<file path="src/rtl/fetch_unit.sv">
// Instruction fetch: owns the PC, drives the imem read, and fills the IF/ID register. Optional BTB via FETCH_BTB_EN.
// Latency: with zero-wait memory a word requested in cycle n is in IF/ID after edge n; redirect_pc is the address in cycle n+1.
// Backpressure: a stall with a word in flight parks it in a one-entry hold buffer, and no new request issues until the stall drops.
module fetch_unit #(
    parameter int                   WORD_SIZE = 16,
    parameter logic [WORD_SIZE-1:0] RESET_PC  = '0
) (
    input  logic                 clk,
    input  logic                 reset_n,
    output logic                 i_mem_read,
    output logic [WORD_SIZE-1:0] i_address,
    input  logic [WORD_SIZE-1:0] i_data,
    input  logic                 i_ready,
    input  logic                 stall,
    input  logic                 redirect,
    input  logic [WORD_SIZE-1:0] redirect_pc,
    input  logic                 halt,
    input  logic                 btb_update,
    input  logic [WORD_SIZE-1:0] btb_update_pc,
    input  logic [WORD_SIZE-1:0] btb_update_target,
    input  logic                 btb_update_taken,
    output logic [WORD_SIZE-1:0] ifid_inst,
    output logic [WORD_SIZE-1:0] ifid_pc,
    output logic [WORD_SIZE-1:0] ifid_next_pc,
    output logic                 ifid_valid
);

    typedef enum logic [1:0] {
        S_FETCH,
        S_HOLD,
        S_HALTED
    } state_t;

    localparam logic [WORD_SIZE-1:0] PC_INC = {{(WORD_SIZE-1){1'b0}}, 1'b1};

    state_t                 r_state;
    logic [WORD_SIZE-1:0]   r_pc;
    logic [WORD_SIZE-1:0]   r_hold_inst;
    logic [WORD_SIZE-1:0]   r_hold_pc;
    logic [WORD_SIZE-1:0]   r_hold_next_pc;
    logic [WORD_SIZE-1:0]   r_ifid_inst;
    logic [WORD_SIZE-1:0]   r_ifid_pc;
    logic [WORD_SIZE-1:0]   r_ifid_next_pc;
    logic                   r_ifid_valid;

    state_t                 w_state_nxt;
    logic [WORD_SIZE-1:0]   w_pc_nxt;
    logic [WORD_SIZE-1:0]   w_next_pc;
    logic                   w_ifid_vld_nxt;
    logic                   w_ifid_ld;
    logic                   w_ifid_from_hold;
    logic                   w_hold_ld;

`ifdef FETCH_BTB_EN
    localparam int TAG_W = WORD_SIZE - 2;

    logic [3:0]             r_btb_vld;
    logic [TAG_W-1:0]       r_btb_tag [4];
    logic [WORD_SIZE-1:0]   r_btb_tgt [4];
    logic [1:0]             w_btb_idx;
    logic                   w_btb_hit;

    assign w_btb_idx = r_pc[1:0];
    assign w_btb_hit = r_btb_vld[w_btb_idx] && (r_btb_tag[w_btb_idx] == r_pc[WORD_SIZE-1:2]);
    assign w_next_pc = w_btb_hit ? r_btb_tgt[w_btb_idx] : r_pc + PC_INC;

    // A not-taken update clears the entry, which also drops a stale matching prediction.
    always_ff @(posedge clk or negedge reset_n) begin
        if (!reset_n) begin
            r_btb_vld <= '0;
            for (int i = 0; i < 4; i++) begin
                r_btb_tag[i] <= '0;
                r_btb_tgt[i] <= '0;
            end
        end else if (btb_update) begin
            r_btb_vld[btb_update_pc[1:0]] <= btb_update_taken;
            r_btb_tag[btb_update_pc[1:0]] <= btb_update_pc[WORD_SIZE-1:2];
            r_btb_tgt[btb_update_pc[1:0]] <= btb_update_target;
        end
    end
`else
    logic w_unused_btb;

    assign w_unused_btb = ^{btb_update, btb_update_pc, btb_update_target, btb_update_taken};
    assign w_next_pc    = r_pc + PC_INC;
`endif

    assign i_address    = r_pc;
    assign i_mem_read   = reset_n && (r_state == S_FETCH);
    assign ifid_inst    = r_ifid_inst;
    assign ifid_pc      = r_ifid_pc;
    assign ifid_next_pc = r_ifid_next_pc;
    assign ifid_valid   = r_ifid_valid;

    // Priority: redirect > halt > stall > normal fetch; HALTED is only left by reset.
    always_comb begin
        w_state_nxt      = r_state;
        w_pc_nxt         = r_pc;
        w_ifid_vld_nxt   = r_ifid_valid;
        w_ifid_ld        = 1'b0;
        w_ifid_from_hold = 1'b0;
        w_hold_ld        = 1'b0;
        if (r_state == S_HALTED) begin
            w_ifid_vld_nxt = 1'b0;
        end else if (redirect) begin
            w_pc_nxt       = redirect_pc;
            w_ifid_vld_nxt = 1'b0;
            w_state_nxt    = S_FETCH;
        end else if (halt && r_ifid_valid) begin
            w_ifid_vld_nxt = 1'b0;
            w_state_nxt    = S_HALTED;
        end else if (r_state == S_HOLD) begin
            if (!stall) begin
                w_ifid_ld        = 1'b1;
                w_ifid_from_hold = 1'b1;
                w_ifid_vld_nxt   = 1'b1;
                w_pc_nxt         = r_hold_next_pc;
                w_state_nxt      = S_FETCH;
            end
        end else if (i_ready) begin
            if (stall) begin
                w_hold_ld   = 1'b1;
                w_state_nxt = S_HOLD;
            end else begin
                w_ifid_ld      = 1'b1;
                w_ifid_vld_nxt = 1'b1;
                w_pc_nxt       = w_next_pc;
            end
        end else if (!stall) begin
            w_ifid_vld_nxt = 1'b0;
        end
    end

    always_ff @(posedge clk or negedge reset_n) begin
        if (!reset_n) begin
            r_state        <= S_FETCH;
            r_pc           <= RESET_PC;
            r_hold_inst    <= '0;
            r_hold_pc      <= '0;
            r_hold_next_pc <= '0;
            r_ifid_inst    <= '0;
            r_ifid_pc      <= '0;
            r_ifid_next_pc <= '0;
            r_ifid_valid   <= 1'b0;
        end else begin
            r_state      <= w_state_nxt;
            r_pc         <= w_pc_nxt;
            r_ifid_valid <= w_ifid_vld_nxt;
            if (w_hold_ld) begin
                r_hold_inst    <= i_data;
                r_hold_pc      <= r_pc;
                r_hold_next_pc <= w_next_pc;
            end
            if (w_ifid_ld) begin
                if (w_ifid_from_hold) begin
                    r_ifid_inst    <= r_hold_inst;
                    r_ifid_pc      <= r_hold_pc;
                    r_ifid_next_pc <= r_hold_next_pc;
                end else begin
                    r_ifid_inst    <= i_data;
                    r_ifid_pc      <= r_pc;
                    r_ifid_next_pc <= w_next_pc;
                end
            end
        end
    end

endmodule

</file>
<file path="config.mk">
export PLATFORM = ihp-sg13g2
export DESIGN_NAME = fetch_unit
export DESIGN_NICKNAME = d
export VERILOG_FILES = /design/src/rtl/fetch_unit.sv
export SDC_FILE = /design/constraint.sdc
export NUM_CORES = 1
export LEC_CHECK = 0
export BUFFER_PORTS_ARGS = -buffer_cell sg13g2_buf_4
export CAP_MARGIN = 20
export CORE_MARGIN = 22
export CORE_UTILIZATION = 45
export CTS_CLUSTER_DIAMETER = 30
export DETAILED_ROUTE_END_ITERATION = 16
export PLACE_DENSITY_LB_ADDON = 0.05
export SYNTH_ARGS = -nofsm -noshare
export SYNTH_HDL_FRONTEND = slang
export SYNTH_SLANG_ARGS = --single-unit
export TNS_END_PERCENT = 100
</file>
<file path="constraint.sdc">
create_clock -name clk -period 1.7 [get_ports clk]
set_clock_uncertainty 0.2 [all_clocks]
set_input_delay 0.425 -clock clk [delete_from_list [all_inputs] [get_ports clk]]
set_output_delay 0.425 -clock clk [all_outputs]
set_load 0.01 [all_outputs]
</file>
==> report_table.html, run 1 <==
<table>
<tr><th>Metric</th><th>Value</th></tr>
<tr><th colspan="2">Status</th></tr>
<tr><td>Outcome</td><td>finished with violations</td></tr>
<tr><td>Failing checks</td><td>fanout limit</td></tr>
<tr><th colspan="2">Synthesis</th></tr>
<tr><td>Synth Cell Area</td><td>10400 sq um</td></tr>
<tr><td>Total of warnings raised by yosys</td><td>1</td></tr>
<tr><td>Net count of the mapped netlist</td><td>611</td></tr>
<tr><td>Instance count of the mapped netlist</td><td>approximately 540</td></tr>
<tr><td>Number of storage elements in the synthesis netlist</td><td>115</td></tr>
<tr><td>Synth unique cells</td><td>34</td></tr>
<tr><td>Register area share after synthesis</td><td>54.0%</td></tr>
<tr><td>Average instance area after synthesis</td><td>19.4 sq um</td></tr>
<tr><th colspan="2">Floorplanning</th></tr>
<tr><td>Die Height</td><td>196 microns</td></tr>
<tr><td>Initial cell density of the core</td><td>45.4%</td></tr>
<tr><td>Number of ports placed on the die boundary</td><td>138</td></tr>
<tr><td>Floorplan die width</td><td>196 microns</td></tr>
<tr><td>Tap Count</td><td>0</td></tr>
<tr><td>Num rows</td><td>40</td></tr>
<tr><td>Floorplan core area</td><td>roughly 23000 sq um</td></tr>
<tr><td>Floorplan die area</td><td>38500 sq um</td></tr>
<tr><th colspan="2">STA</th></tr>
<tr><td>Upper clock frequency limit</td><td>627 MHz</td></tr>
<tr><td>Worst max-slew margin expressed relative to the limit</td><td>roughly nine tenths</td></tr>
<tr><td>Final Hold Violating Endpoints</td><td>0</td></tr>
<tr><td>Setup repair after global routing missed its margin</td><td>no</td></tr>
<tr><td>Number of slew-limit violations in the final report</td><td>0</td></tr>
<tr><td># setup viols final</td><td>0</td></tr>
<tr><td>Max-fanout violation count</td><td>1</td></tr>
<tr><td>Final clock period utilization by the worst path</td><td>93.9%</td></tr>
<tr><td>Measured slew at the worst slew-check pin</td><td>0.265 ns</td></tr>
<tr><td>Fin crit period</td><td>1.60 ns</td></tr>
<tr><td>Total Neg Setup Slack</td><td>0 ns</td></tr>
<tr><th colspan="2">Cells and area</th></tr>
<tr><td>Storage element area</td><td>5630 sq um</td></tr>
<tr><td>Layout overhead on the synthesized area</td><td>32.5%</td></tr>
<tr><td>Commonest cells after routing, fill and taps aside</td><td>dfrbpq_1, buf_4, mux2_1</td></tr>
<tr><td>Most common cell after layout, fill and taps aside</td><td>dfrbpq_1</td></tr>
<tr><td>Total area of multi-input combinational cells</td><td>4150 sq um</td></tr>
<tr><td>Share of layout cells above drive strength 1</td><td>24.9%</td></tr>
<tr><td>Final-layout fill cell count</td><td>~1200</td></tr>
<tr><td>Number of nets in the layout</td><td>815</td></tr>
<tr><td>Number of antenna cells inserted</td><td>0</td></tr>
<tr><th colspan="2">Critical path</th></tr>
<tr><td>Endpoint required time on the critical path</td><td>1.75 ns</td></tr>
<tr><td>Kind of capture point of the worst setup path</td><td>register</td></tr>
<tr><td>Crit Path Class</td><td>register to register</td></tr>
<tr><td>Top fanout value on the critical path</td><td>7</td></tr>
<tr><td>Arrival time worst endpoint</td><td>1.64 ns</td></tr>
<tr><td>Startpoint kind of the worst setup timing path</td><td>register</td></tr>
<tr><th colspan="2">Power</th></tr>
<tr><td>Net switching fraction of the power</td><td>between 20% and 30%</td></tr>
<tr><td>Comb pwr share</td><td>17.3%</td></tr>
<tr><td>Psw</td><td>2370 uW</td></tr>
<tr><td>Standby leakage power</td><td>around 0.69 uW</td></tr>
<tr><td>Power density over the cells</td><td>787 nW/um^2</td></tr>
<tr><td>Clock network power share</td><td>36.0%</td></tr>
<tr><td>Highest ir drop seen on vdd</td><td>between 15 and 20 mV</td></tr>
<tr><td>Internal portion of total power</td><td>8520 uW</td></tr>
<tr><td>Seq pwr share</td><td>46.8%</td></tr>
<tr><td>Total chip power</td><td>between 10000 and 15000 uW</td></tr>
<tr><th colspan="2">Placed design</th></tr>
<tr><td>RD Place Congestion</td><td>0.529</td></tr>
<tr><td>Total of buffers placed on input and output ports</td><td>around 100</td></tr>
<tr><td>Estimated wirelength of the detail-placed design</td><td>17.5 mm</td></tr>
<tr><th colspan="2">Clocking</th></tr>
<tr><td>Buffer levels on the longest clock path</td><td>3</td></tr>
<tr><td>Clock Sink Count</td><td>115</td></tr>
<tr><td>Clock tree from TritonCTS</td><td>built</td></tr>
<tr><td># hold bufs at CTS</td><td>0</td></tr>
<tr><td>Deepest level of the CTS H-tree</td><td>5</td></tr>
<tr><td>Clock-pin transition on the worst setup and hold timing paths</td><td>approximately 0.020 ns</td></tr>
<tr><td>CTS Buf Count</td><td>49</td></tr>
<tr><td>Root cell of the clock tree</td><td>buf_8</td></tr>
<tr><td>Clock latency reported for the late side of the worst-skew pair</td><td>0.37 ns</td></tr>
<tr><th colspan="2">Global routing</th></tr>
<tr><td>Number of antenna violations at the first check in global routing</td><td>0</td></tr>
<tr><td>Global routing usage summed across all routing layers</td><td>8.10%</td></tr>
<tr><td>Largest net degree at the start of global routing</td><td>17</td></tr>
<tr><td>Remaining global-route overflow</td><td>0</td></tr>
<tr><td>Vias in the first global route</td><td>4994</td></tr>
<tr><td>First-pass GRT wire length</td><td>35.2 mm</td></tr>
<tr><th colspan="2">Job</th></tr>
<tr><td>Max_cap viols</td><td>0</td></tr>
<tr><th colspan="2">Detailed routing</th></tr>
<tr><td>Initial DRT Pass Iterations</td><td>4</td></tr>
<tr><td>Total via count in the routed design</td><td>between 4000 and 5000</td></tr>
<tr><td>Total wire length after detailed routing</td><td>22.6 mm</td></tr>
<tr><td>Wire length on Metal2</td><td>11.4 mm</td></tr>
<tr><td>Post-DR wirelength/cell</td><td>30.0 microns</td></tr>
<tr><td>Metal3 routed wirelength</td><td>10.4 mm</td></tr>
<tr><td>Metal4 wire length</td><td>747 microns</td></tr>
<tr><td>Iteration-0 DRC Markers</td><td>roughly 210</td></tr>
<tr><td>Via density per instance</td><td>6.14</td></tr>
<tr><td>Count of unresolved DRC violations after routing</td><td>0</td></tr>
<tr><td>Antenna-violating nets left</td><td>0</td></tr>
<tr><th colspan="2">Min path</th></tr>
<tr><td>Worst min-delay path category</td><td>input pin to register</td></tr>
</table>
==> critical path, cell delays in order, from the launching register on <==
cell and delay, ns:
dfrbpq_1 0.25, nand4_1 0.17, buf_1 0.19, nor4_1 0.25, xnor2_1 0.18, a21oi_1 0.12
a21o_1 0.12
==> cell usage after synthesis, drive strengths merged <==
cell type | number | share of area (%)
or2 | 1 | 0.087
a221oi | 3 | 0.42
nand2b | 10 | 0.87
dfrbpq | 115 | 54
and2 | 4 | 0.35
nand3 | 14 | 1.2
xnor2 | 14 | 1.9
or4 | 1 | 0.14
buf | 49 | 5.6
nand3b | 1 | 0.12
a21oi | 28 | 2.5
and3 | 2 | 0.24
a22oi | 18 | 1.9
nor2b | 3 | 0.26
or3 | 1 | 0.12
mux2 | 84 | 15
a21o | 10 | 1.2
o21ai | 70 | 6.1
and4 | 2 | 0.28
nor2 | 20 | 1.4
inv | 15 | 0.80
xor2 | 1 | 0.14
nand2 | 55 | 3.9
nor3 | 8 | 0.83
nand4 | 6 | 0.63
nor4 | 4 | 0.52
==> cell type report <==
class                   count  share of cell area [%]
flip-flops and latches    115                    40.7
multi-input cells         360                    30.0
repair buffers            202                    17.3
clock buffers              49                    10.9
inverters                  15                   0.603
clock inverters            13                   0.511
==> power by group through the flow <==
stage / Combinational [uW] / Sequential, uW / Clock (uW)
4_1_cts: 1920 / 5100 / 3960
5_1_grt: 2080 / 5160 / 4110
3_5_place_dp: 1910 / 5120 / 0
2_1_floorplan: 979 / 5070 / 0
3_3_place_gp: 1880 / 5100 / 0
6_report: 1880 / 5090 / 3920
==> final timing paths <==
check / start / to / slack [ns] / cells past startpoint
max: i_address[1] / ifid_next_pc[10] / 0.10 / 6
min: i_data[8] / r_hold_inst[8] / 0.05 / 2
max in group asynchronous: reset_n / i_address[5] / 0.62 / 4
min in group asynchronous: reset_n / ifid_next_pc[10] / 0.08 / 1
min reg2reg: r_hold_pc[10] / r_hold_pc[10] / 0.08 / 2
max reg2reg: i_address[1] / ifid_next_pc[10] / 0.10 / 6
==> cell families (layout without fill, tap and decap cells) <==
group	count (synthesis)	after routing	share of synthesized area, %
muxes	84	84	14.6
DFF	115	115	54.0
buffers and inverters	64	279	6.38
and+or+nand+nor	132	132	10.9
xor gates and xnor gates	15	15	2.09
AOI/OAI and AO/OA	129	129	12.1
==> sequential cells by signal, summed over array words and instances (netlist names) <==
signal and cells:
r_hold_next_pc 16, r_hold_inst 16, ifid_valid 1, ifid_inst 16, r_state 2, r_hold_pc 16, i_address 16, ifid_pc 16
ifid_next_pc 16
==> metal layers <==
layer / GRT usage, % / share of wire [%] / vias to the layer above
Metal1: - / - / 2394
Metal2: 19.9 / 51 / 2154
Metal3: 13.2 / 46 / 82
Metal4: 0 / 3.3 / 0
Metal5: 0 / 0 / -
==> through the flow <==
| stage | cells | hold WS (ns) | cell area (sq um) | utilization, % | worst slack, ns |
|---|---|---|---|---|---|
| after floorplan | 539 | 0.0617 | 10400 | - | 0.0758 |
| after global placement | 692 | 0.0725 | 12300 | 53.3 | -0.0619 |
| after detailed placement | 692 | 0.0782 | 12300 | 53.3 | -0.0606 |
| after CTS | 754 | 0.0275 | 13800 | 60.1 | 0.0861 |
| after global routing | 754 | 0.0108 | 13800 | 60.1 | 0.00365 |
| final | 754 | 0.0492 | 13800 | 60.1 | 0.104 |
==> timing repair <==
item,in CTS,in global routing
setup buffers,0,0
setup endpoints to repair,0,2
resized for setup,0,1
Power figures use the tool's default switching activity.
==> run 2, diff against run 1 <==
Settings changed: BUFFER_PORTS_ARGS -buffer_cell sg13g2_buf_4 to -buffer_cell sg13g2_buf_2, PLACE_DENSITY set to 0.72, PLACE_DENSITY_LB_ADDON 0.05 to unset.
==> report_table.html, run 2 (synthesized netlist as in run 1, its figures left out) <==
<table>
<tr><th>Metric</th><th>Value</th></tr>
<tr><th colspan="2">Status</th></tr>
<tr><td>Outcome</td><td>finished with violations</td></tr>
<tr><td>Failing checks</td><td>fanout limit</td></tr>
<tr><th colspan="2">Min path</th></tr>
<tr><td>Worst min-delay path category</td><td>input pin to async pin</td></tr>
<tr><th colspan="2">Clocking</th></tr>
<tr><td>Buffer levels on the longest clock path</td><td>3 (unchanged)</td></tr>
<tr><td>Clock Sink Count</td><td>115 (unchanged)</td></tr>
<tr><td>CTS Buf Count</td><td>49 (unchanged)</td></tr>
<tr><td>Root cell of the clock tree</td><td>buf_8</td></tr>
<tr><td>Clock-pin transition on the worst setup and hold timing paths</td><td>0.02 ns (about the same)</td></tr>
<tr><td>Deepest level of the CTS H-tree</td><td>5 (unchanged)</td></tr>
<tr><td>Clock tree from TritonCTS</td><td>built</td></tr>
<tr><td>Setup Buffers After CTS</td><td>0 (unchanged)</td></tr>
<tr><td>CTS resizes</td><td>0 (unchanged)</td></tr>
<tr><td>Clock latency reported for the late side of the worst-skew pair</td><td>0.37 ns (about the same)</td></tr>
<tr><td># hold bufs at CTS</td><td>0 (unchanged)</td></tr>
<tr><th colspan="2">Critical path</th></tr>
<tr><td>Top fanout value on the critical path</td><td>7 (unchanged)</td></tr>
<tr><td>Crit Path Class</td><td>register to register</td></tr>
<tr><td>Startpoint kind of the worst setup timing path</td><td>register</td></tr>
<tr><td>Endpoint required time on the critical path</td><td>1.73 ns (-0.02 ns)</td></tr>
<tr><td>CP max stage cell</td><td>xnor2_1</td></tr>
<tr><td>Crit path cell chain</td><td>nand4_1 -&gt; buf_1 -&gt; nor4_1 -&gt; xnor2_1 -&gt; a21o_1 -&gt; nand3_1</td></tr>
<tr><td>Slowest stage delay, CP</td><td>0.24 ns (about the same)</td></tr>
<tr><td>Kind of capture point of the worst setup path</td><td>register</td></tr>
<tr><td>Arrival time worst endpoint</td><td>1.64 ns (about the same)</td></tr>
<tr><th colspan="2">Cells and area</th></tr>
<tr><td>Post-layout utilization of the core</td><td>57.6% (-2.5 points)</td></tr>
<tr><td>Most common cell after layout, fill and taps aside</td><td>buf_2</td></tr>
<tr><td>Number of nets in the layout</td><td>808 (-0.86%)</td></tr>
<tr><td>Share of layout cells above drive strength 1</td><td>25.2% (+0.23 points)</td></tr>
<tr><td>Layout overhead on the synthesized area</td><td>26.9%</td></tr>
<tr><td>Final-layout fill cell count</td><td>1187 (+0.85%)</td></tr>
<tr><td>Commonest cells after routing, fill and taps aside</td><td>buf_2, dfrbpq_1, mux2_1</td></tr>
<tr><td>Number of antenna cells inserted</td><td>0 (unchanged)</td></tr>
<tr><th colspan="2">Global routing</th></tr>
<tr><td>Remaining global-route overflow</td><td>0 (unchanged)</td></tr>
<tr><td>First-pass GRT wire length</td><td>35.1 mm (-0.25%)</td></tr>
<tr><td>Vias in the first global route</td><td>4994 (unchanged)</td></tr>
<tr><td>Largest net degree at the start of global routing</td><td>17 (unchanged)</td></tr>
<tr><td>Global routing usage summed across all routing layers</td><td>7.97% (-0.13 points)</td></tr>
<tr><td>Number of antenna violations at the first check in global routing</td><td>0 (unchanged)</td></tr>
<tr><th colspan="2">Power</th></tr>
<tr><td>Clock network power share</td><td>36.7% (+0.7 points)</td></tr>
<tr><td>Internal portion of total power</td><td>8300 uW (-2.5%)</td></tr>
<tr><td>Comb pwr share</td><td>16.3% (-1.0 points)</td></tr>
<tr><td>Seq pwr share</td><td>47.0% (+0.2 points)</td></tr>
<tr><td>Power density over the cells</td><td>810 nW/um^2 (+2.9%)</td></tr>
<tr><td>Psw</td><td>2430 uW (+2.4%)</td></tr>
<tr><td>Highest ir drop seen on vdd</td><td>8.63 mV (-52%)</td></tr>
<tr><td>Net switching fraction of the power</td><td>22.6% (+0.85 points)</td></tr>
<tr><td>Standby leakage power</td><td>0.716 uW (+3.5%)</td></tr>
<tr><th colspan="2">STA</th></tr>
<tr><td>Measured slew at the worst slew-check pin</td><td>0.297 ns (+0.0323 ns)</td></tr>
<tr><td>Max-fanout violation count</td><td>1 (unchanged)</td></tr>
<tr><td>Upper clock frequency limit</td><td>620 MHz (-1.1%)</td></tr>
<tr><td>Final clock period utilization by the worst path</td><td>94.9% (+1.1 points)</td></tr>
<tr><td>Total Neg Setup Slack</td><td>0 ns (unchanged)</td></tr>
<tr><td>Fin crit period</td><td>1.61 ns (+0.0181 ns)</td></tr>
<tr><td>Number of slew-limit violations in the final report</td><td>0 (unchanged)</td></tr>
<tr><td># setup viols final</td><td>0 (unchanged)</td></tr>
<tr><td>Final Hold Violating Endpoints</td><td>0 (unchanged)</td></tr>
<tr><td>Setup repair after global routing missed its margin</td><td>no</td></tr>
<tr><td>Worst max-slew margin expressed relative to the limit</td><td>88.1% (-1.3 points)</td></tr>
<tr><th colspan="2">Floorplanning</th></tr>
<tr><td>Die Height</td><td>196 microns (unchanged)</td></tr>
<tr><td>Tap Count</td><td>0 (unchanged)</td></tr>
<tr><td>Number of ports placed on the die boundary</td><td>138 (unchanged)</td></tr>
<tr><td>Floorplan core area</td><td>23000 sq um (unchanged)</td></tr>
<tr><td>Floorplan die width</td><td>196 microns (unchanged)</td></tr>
<tr><td>Floorplan die area</td><td>38500 sq um (unchanged)</td></tr>
<tr><td>Initial cell density of the core</td><td>45.4% (unchanged)</td></tr>
<tr><td>Num rows</td><td>40 (unchanged)</td></tr>
<tr><th colspan="2">Detailed routing</th></tr>
<tr><td>Antenna-violating nets left</td><td>0 (unchanged)</td></tr>
<tr><td>Count of unresolved DRC violations after routing</td><td>0 (unchanged)</td></tr>
<tr><td>Wire length on Metal2</td><td>11.7 mm (+2.6%)</td></tr>
<tr><td>Total wire length after detailed routing</td><td>23.0 mm (+1.8%)</td></tr>
<tr><td>Via density per instance</td><td>6.53 (+6.3%)</td></tr>
<tr><td>Total via count in the routed design</td><td>4878 (+5.4%)</td></tr>
<tr><td>Top Layer Used</td><td>Metal5</td></tr>
<tr><td>Metal4 wire length</td><td>913 microns (+22%)</td></tr>
<tr><td>Initial DRT Pass Iterations</td><td>4 (unchanged)</td></tr>
<tr><td>Iteration-0 DRC Markers</td><td>370 (+74%)</td></tr>
<tr><td>Metal3 routed wirelength</td><td>10.3 mm (-0.76%)</td></tr>
<tr><td>Post-DR wirelength/cell</td><td>30.8 microns (+2.8%)</td></tr>
<tr><th colspan="2">Placed design</th></tr>
<tr><td>Total of buffers placed on input and output ports</td><td>103 (unchanged)</td></tr>
<tr><td>Estimated wirelength of the detail-placed design</td><td>17.4 mm (-0.92%)</td></tr>
<tr><td>RD Place Congestion</td><td>0.549 (+3.7%)</td></tr>
<tr><th colspan="2">Job</th></tr>
<tr><td>Max_cap viols</td><td>0 (unchanged)</td></tr>
</table>
-- run 2: routing by layer --
| layer | up-vias | global-route usage (%) |
|---|---|---|
| Metal5 | - | 0 |
| Metal4 | 2 | 0.0809 |
| Metal3 | 160 | 12.7 |
| Metal2 | 2322 | 19.9 |
| Metal1 | 2394 | - |
-- run 2: final cells by class --
cell class / count / area [sq um] / area share (%)
clock buffer: 49 / 1500 / 11.4
clock inverter: 13 / 70.8 / 0.534
inverter: 15 / 83.5 / 0.630
multi-input combinational: 360 / 4140 / 31.3
sequential: 115 / 5630 / 42.5
timing repair buffer: 195 / 1820 / 13.7
-- run 2: power by group through the flow --
| stage | clock network (uW) | registers (uW) | logic (uW) |
|---|---|---|---|
| 3_3_place_gp | 0 | 5040 | 1710 |
| 6_report | 3940 | 5050 | 1750 |
| 4_1_cts | 3960 | 5050 | 1770 |
| 3_5_place_dp | 0 | 5070 | 1750 |
| 2_1_floorplan | 0 | 5070 | 979 |
| 5_1_grt | 4110 | 5110 | 1930 |
-- run 2: worst paths after layout --
check,from,to,slack (ns),cells past startpoint
min in group clk,i_data[2],r_hold_inst[2],0.06,2
setup reg to reg,i_address[4],i_address[15],0.09,6
max in group asynchronous,reset_n,i_address[3],0.67,4
hold / removal,reset_n,ifid_next_pc[9],0.06,1
hold reg to reg,r_hold_pc[9],r_hold_pc[9],0.08,2
setup / recovery,i_address[4],i_address[15],0.09,6
-- run 2: metrics by stage --
stage / setup WS (ns) / hold WS, ns / cell area (sq um) / cells / power [uW]
final: 0.0861 / 0.0588 / 13300 / 747 / 10700
after global routing: 0.0100 / 0.0274 / 13300 / 747 / 11200
after CTS: 0.0784 / 0.0377 / 13300 / 747 / 10800
after detailed placement: -0.0519 / 0.0785 / 11700 / 685 / 6830
after global placement: -0.00887 / 0.0723 / 11700 / 685 / 6750
after floorplan: 0.0758 / 0.0617 / 10400 / 539 / 6050
-- run 2: worst max-delay path: cells and delay by family (launching register included) --
| kind | cells | cell delay [ns] |
|---|---|---|
| compound gates | 1 | 0.18 |
| flops | 1 | 0.23 |
| buf+inv | 1 | 0.18 |
| xor+xnor | 1 | 0.24 |
| simple gates | 3 | 0.46 |
==> run 3, diff against run 2 <==
Settings changed: ABC_AREA set to 1, CTS_BUF_LIST set to sg13g2_buf_8, PLACE_DENSITY 0.72 to 0.73.
==> report_table.html, run 3 <==
<table>
<tr><th>Metric</th><th>Value</th></tr>
<tr><th colspan="2">Status</th></tr>
<tr><td>Outcome</td><td>finished with violations</td></tr>
<tr><td>Failing checks</td><td>fanout limit, setup timing</td></tr>
<tr><th colspan="2">Clocking</th></tr>
<tr><td>Clock-pin transition on the worst setup and hold timing paths</td><td>0.03 ns (about the same)</td></tr>
<tr><td>Clock latency reported for the late side of the worst-skew pair</td><td>0.30 ns (-0.07 ns)</td></tr>
<tr><td>Root cell of the clock tree</td><td>buf_8</td></tr>
<tr><td>CTS Buf Count</td><td>49 (unchanged)</td></tr>
<tr><td>Buffer levels on the longest clock path</td><td>3 (unchanged)</td></tr>
<tr><td>Deepest level of the CTS H-tree</td><td>5 (unchanged)</td></tr>
<tr><td># hold bufs at CTS</td><td>0 (unchanged)</td></tr>
<tr><td>Clock tree from TritonCTS</td><td>built</td></tr>
<tr><td>Clock Sink Count</td><td>115 (unchanged)</td></tr>
<tr><th colspan="2">Critical path</th></tr>
<tr><td>Crit path cell chain</td><td>nand2_2 -&gt; nor3_2 -&gt; nand4_1 -&gt; nor3_2 -&gt; nand4_1 -&gt; buf_2 -&gt; nor2_2 -&gt; nand3_1 -&gt; nand2_1 -&gt; nand2_2 -&gt; o21ai_1 -&gt; o21ai_1</td></tr>
<tr><td>Top fanout value on the critical path</td><td>3 (-4)</td></tr>
<tr><td>Startpoint kind of the worst setup timing path</td><td>register</td></tr>
<tr><td>Crit Path Class</td><td>register to register</td></tr>
<tr><td>Endpoint required time on the critical path</td><td>1.67 ns (-0.06 ns)</td></tr>
<tr><td>Kind of capture point of the worst setup path</td><td>register</td></tr>
<tr><td>Slowest stage delay, CP</td><td>0.20 ns (-0.04 ns)</td></tr>
<tr><td>Arrival time worst endpoint</td><td>1.73 ns (+0.09 ns)</td></tr>
<tr><td>CP max stage cell</td><td>nand4_1</td></tr>
<tr><th colspan="2">Cells and area</th></tr>
<tr><td>Share of layout cells above drive strength 1</td><td>24.8% (-0.32 points)</td></tr>
<tr><td>Number of antenna cells inserted</td><td>0 (unchanged)</td></tr>
<tr><td>Most common cell after layout, fill and taps aside</td><td>buf_2</td></tr>
<tr><td>Number of nets in the layout</td><td>890 (+10%)</td></tr>
<tr><td>Layout overhead on the synthesized area</td><td>28.9%</td></tr>
<tr><td>Final cell count without fillers</td><td>829 (+11%)</td></tr>
<tr><td>Layout Cell Area excl Fill</td><td>12700 sq um (-4.5%)</td></tr>
<tr><td>Final-layout fill cell count</td><td>1129 (-4.9%)</td></tr>
<tr><td>Commonest cells after routing, fill and taps aside</td><td>buf_2, dfrbpq_1, inv_1</td></tr>
<tr><th colspan="2">STA</th></tr>
<tr><td>Upper clock frequency limit</td><td>570 MHz (-8.0%)</td></tr>
<tr><td>Max-fanout violation count</td><td>1 (unchanged)</td></tr>
<tr><td>Final clock period utilization by the worst path</td><td>103% (+8.3 points)</td></tr>
<tr><td>Fin crit period</td><td>1.75 ns (+0.141 ns)</td></tr>
<tr><td>Measured slew at the worst slew-check pin</td><td>0.238 ns (-0.0594 ns)</td></tr>
<tr><td>Post-layout worst setup margin</td><td>-0.0550 ns (-0.141 ns)</td></tr>
<tr><td>Number of slew-limit violations in the final report</td><td>0 (unchanged)</td></tr>
<tr><td># setup viols final</td><td>7 (+7)</td></tr>
<tr><td>Setup repair after global routing missed its margin</td><td>yes</td></tr>
<tr><td>Final Hold Violating Endpoints</td><td>0 (unchanged)</td></tr>
<tr><td>Worst max-slew margin expressed relative to the limit</td><td>90.5% (+2.4 points)</td></tr>
<tr><th colspan="2">Global routing</th></tr>
<tr><td>First-pass GRT wire length</td><td>34.0 mm (-3.2%)</td></tr>
<tr><td>Number of antenna violations at the first check in global routing</td><td>0 (unchanged)</td></tr>
<tr><td>Global routing usage summed across all routing layers</td><td>8.07% (+0.091 points)</td></tr>
<tr><td>Largest net degree at the start of global routing</td><td>17 (unchanged)</td></tr>
<tr><td>Vias in the first global route</td><td>5060 (+1.3%)</td></tr>
<tr><td>Remaining global-route overflow</td><td>0 (unchanged)</td></tr>
<tr><th colspan="2">Synthesis</th></tr>
<tr><td>Prevailing post-synth register cell</td><td>dfrbpq_1</td></tr>
<tr><td>Instance count of the mapped netlist</td><td>592 (+9.8%)</td></tr>
<tr><td>Post-synth top cells</td><td>dfrbpq_1, inv_1, nand2_1, a21oi_1, o21ai_1</td></tr>
<tr><td>Register area share after synthesis</td><td>57.4% (+3.4 points)</td></tr>
<tr><td>Most area-consuming cells after synthesis</td><td>dfrbpq_1, a21oi_1, nand2_1</td></tr>
<tr><td>Cell type with the largest total area after synthesis</td><td>dfrbpq_1</td></tr>
<tr><td>Number of storage elements in the synthesis netlist</td><td>115 (unchanged)</td></tr>
<tr><td>Synth Cell Area</td><td>9820 sq um (-6.0%)</td></tr>
<tr><td>Net count of the mapped netlist</td><td>664 (+8.7%)</td></tr>
<tr><td>Most repeated cell in the gate-level netlist after synthesis</td><td>dfrbpq_1</td></tr>
<tr><td>Average instance area after synthesis</td><td>16.6 sq um (-14%)</td></tr>
<tr><td>Fraction of post-synthesis cell area in the top cell type by area</td><td>57.4% (+3.4 points)</td></tr>
<tr><td>Synth unique cells</td><td>27 (-21%)</td></tr>
<tr><td>Total of warnings raised by yosys</td><td>1 (unchanged)</td></tr>
<tr><th colspan="2">Floorplanning</th></tr>
<tr><td>Die Height</td><td>192 microns (-2.4%)</td></tr>
<tr><td>Floorplan die area</td><td>36700 sq um (-4.7%)</td></tr>
<tr><td>Initial cell density of the core</td><td>46.4% (+0.99 points)</td></tr>
<tr><td>Number of ports placed on the die boundary</td><td>138 (unchanged)</td></tr>
<tr><td>Tap Count</td><td>0 (unchanged)</td></tr>
<tr><td>Floorplan core area</td><td>21200 sq um (-8.0%)</td></tr>
<tr><td>Num rows</td><td>38 (-5.0%)</td></tr>
<tr><td>Floorplan die width</td><td>192 microns (-2.4%)</td></tr>
<tr><th colspan="2">Detailed routing</th></tr>
<tr><td>Total via count in the routed design</td><td>4923 (+0.92%)</td></tr>
<tr><td>Total wire length after detailed routing</td><td>22.0 mm (-4.4%)</td></tr>
<tr><td>Via density per instance</td><td>5.94 (-9.1%)</td></tr>
<tr><td>Metal3 routed wirelength</td><td>9.67 mm (-6.5%)</td></tr>
<tr><td>Count of unresolved DRC violations after routing</td><td>0 (unchanged)</td></tr>
<tr><td>Initial DRT Pass Iterations</td><td>4 (unchanged)</td></tr>
<tr><td>Metal4 wire length</td><td>744 microns (-19%)</td></tr>
<tr><td>Wire length on Metal2</td><td>11.6 mm (-1.2%)</td></tr>
<tr><td>Iteration-0 DRC Markers</td><td>249 (-33%)</td></tr>
<tr><td>Post-DR wirelength/cell</td><td>26.5 microns (-14%)</td></tr>
<tr><td>Antenna-violating nets left</td><td>0 (unchanged)</td></tr>
<tr><th colspan="2">Placed design</th></tr>
<tr><td>Placed instance count</td><td>760 (+11%)</td></tr>
<tr><td>Post-placement cell area</td><td>11300 sq um (-2.9%)</td></tr>
<tr><td>Estimated wirelength of the detail-placed design</td><td>16.6 mm (-4.1%)</td></tr>
<tr><td>Worst slack, placed</td><td>-0.0170 ns (+0.0349 ns)</td></tr>
<tr><td>Total of buffers placed on input and output ports</td><td>103 (unchanged)</td></tr>
<tr><td>RD Place Congestion</td><td>0.541 (-1.4%)</td></tr>
<tr><th colspan="2">Power</th></tr>
<tr><td>Highest ir drop seen on vdd</td><td>8.06 mV (-6.6%)</td></tr>
<tr><td>Standby leakage power</td><td>0.619 uW (-14%)</td></tr>
<tr><td>Power density over the cells</td><td>524 nW/um^2 (-35%)</td></tr>
<tr><th colspan="2">Min path</th></tr>
<tr><td>Worst min-delay path category</td><td>register to register</td></tr>
<tr><th colspan="2">Job</th></tr>
<tr><td>Max_cap viols</td><td>0 (unchanged)</td></tr>
</table>
==> run 3: cell count changes in the layout (fill, tap and decap cells not counted), moves of 7 or more <==
| cell | delta |
|---|---|
| xnor2_1 | -7 |
| nand2b_1 | -8 |
| nor2_1 | -7 |
| buf_16 | -16 |
| mux2_1 | -67 |
| buf_2 | +8 |
| nand3_1 | -9 |
| nand2_1 | +31 |
| a21oi_1 | +58 |
| o21ai_1 | -11 |
| a22oi_1 | +32 |
| buf_8 | +13 |
| inv_1 | +71 |
| buf_1 | +10 |
==> run 3: worst max-delay path, delay by kind of cell (launching register included) <==
family                 cells  cell delay (ns)
AOI/OAI and AO/OA          2             0.17
buffers and inverters      1             0.11
DFF                        1             0.19
and+or+nand+nor            9             0.95
==> run 3: cells by family after synthesis <==
group	Yosys count	synth area share, %
compound gates	202	19.9
xor+xnor	8	1.18
buf+inv	125	8.39
flops	115	57.4
mux	17	3.14
simple gates	125	9.98
==> run 3: area by class of cell <==
type,count,area (sq um),share of cell area (%)
clock buffer,49,1160,9.13
clock inverter,13,70.8,0.559
inverter,88,488,3.86
multi-input combinational,352,3380,26.7
sequential,115,5640,44.6
timing repair buffer,212,1920,15.2
==> run 3: what timing repair did <==
item / in CTS / in global routing
pin swaps: 0 / 3
setup buffers: 0 / 7
setup endpoints to repair: 7 / 49
gates resized for setup: 2 / 8
==> run 3: through the flow <==
step                      setup TNS (ns)  hold slack (ns)  total power [uW]  util, %
after floorplan                   -0.243           0.0680              3460        -
final                             -0.216           0.0906              6630     59.8
after global routing               -1.08            0.101              6820     59.8
after global placement                 0           0.0784              3540     53.5
after detailed placement         -0.0808           0.0842              3540     53.5
after CTS                        -0.0921           0.0914              6660     59.4
==> run 3: path summary, 6_finish.rpt <==
path	depth (start not counted)	end	slack, ns	startpoint
worst max-delay path	12	ifid_next_pc[15]	-0.05	i_address[0]
worst min-delay path	2	r_hold_pc[7]	0.09	r_hold_pc[7]
worst max register to register	12	ifid_next_pc[15]	-0.05	i_address[0]
worst min register to register	2	r_hold_pc[7]	0.09	r_hold_pc[7]
max in group asynchronous	4	i_address[10]	0.56	reset_n
min in group asynchronous	2	i_address[0]	0.32	reset_n
==> run 3: routing by layer <==
| layer | GRT usage (%) | share of wire [%] |
|---|---|---|
| Metal3 | 12.7 | 44 |
| Metal2 | 20.3 | 53 |
| Metal5 | 0 | 0 |
| Metal4 | 0.159 | 3.4 |
==> run 3: power breakdown <==
part	switching (uW)	internal, uW
clock	990	2130
sequential	0	3420
combinational	65.8	35.1
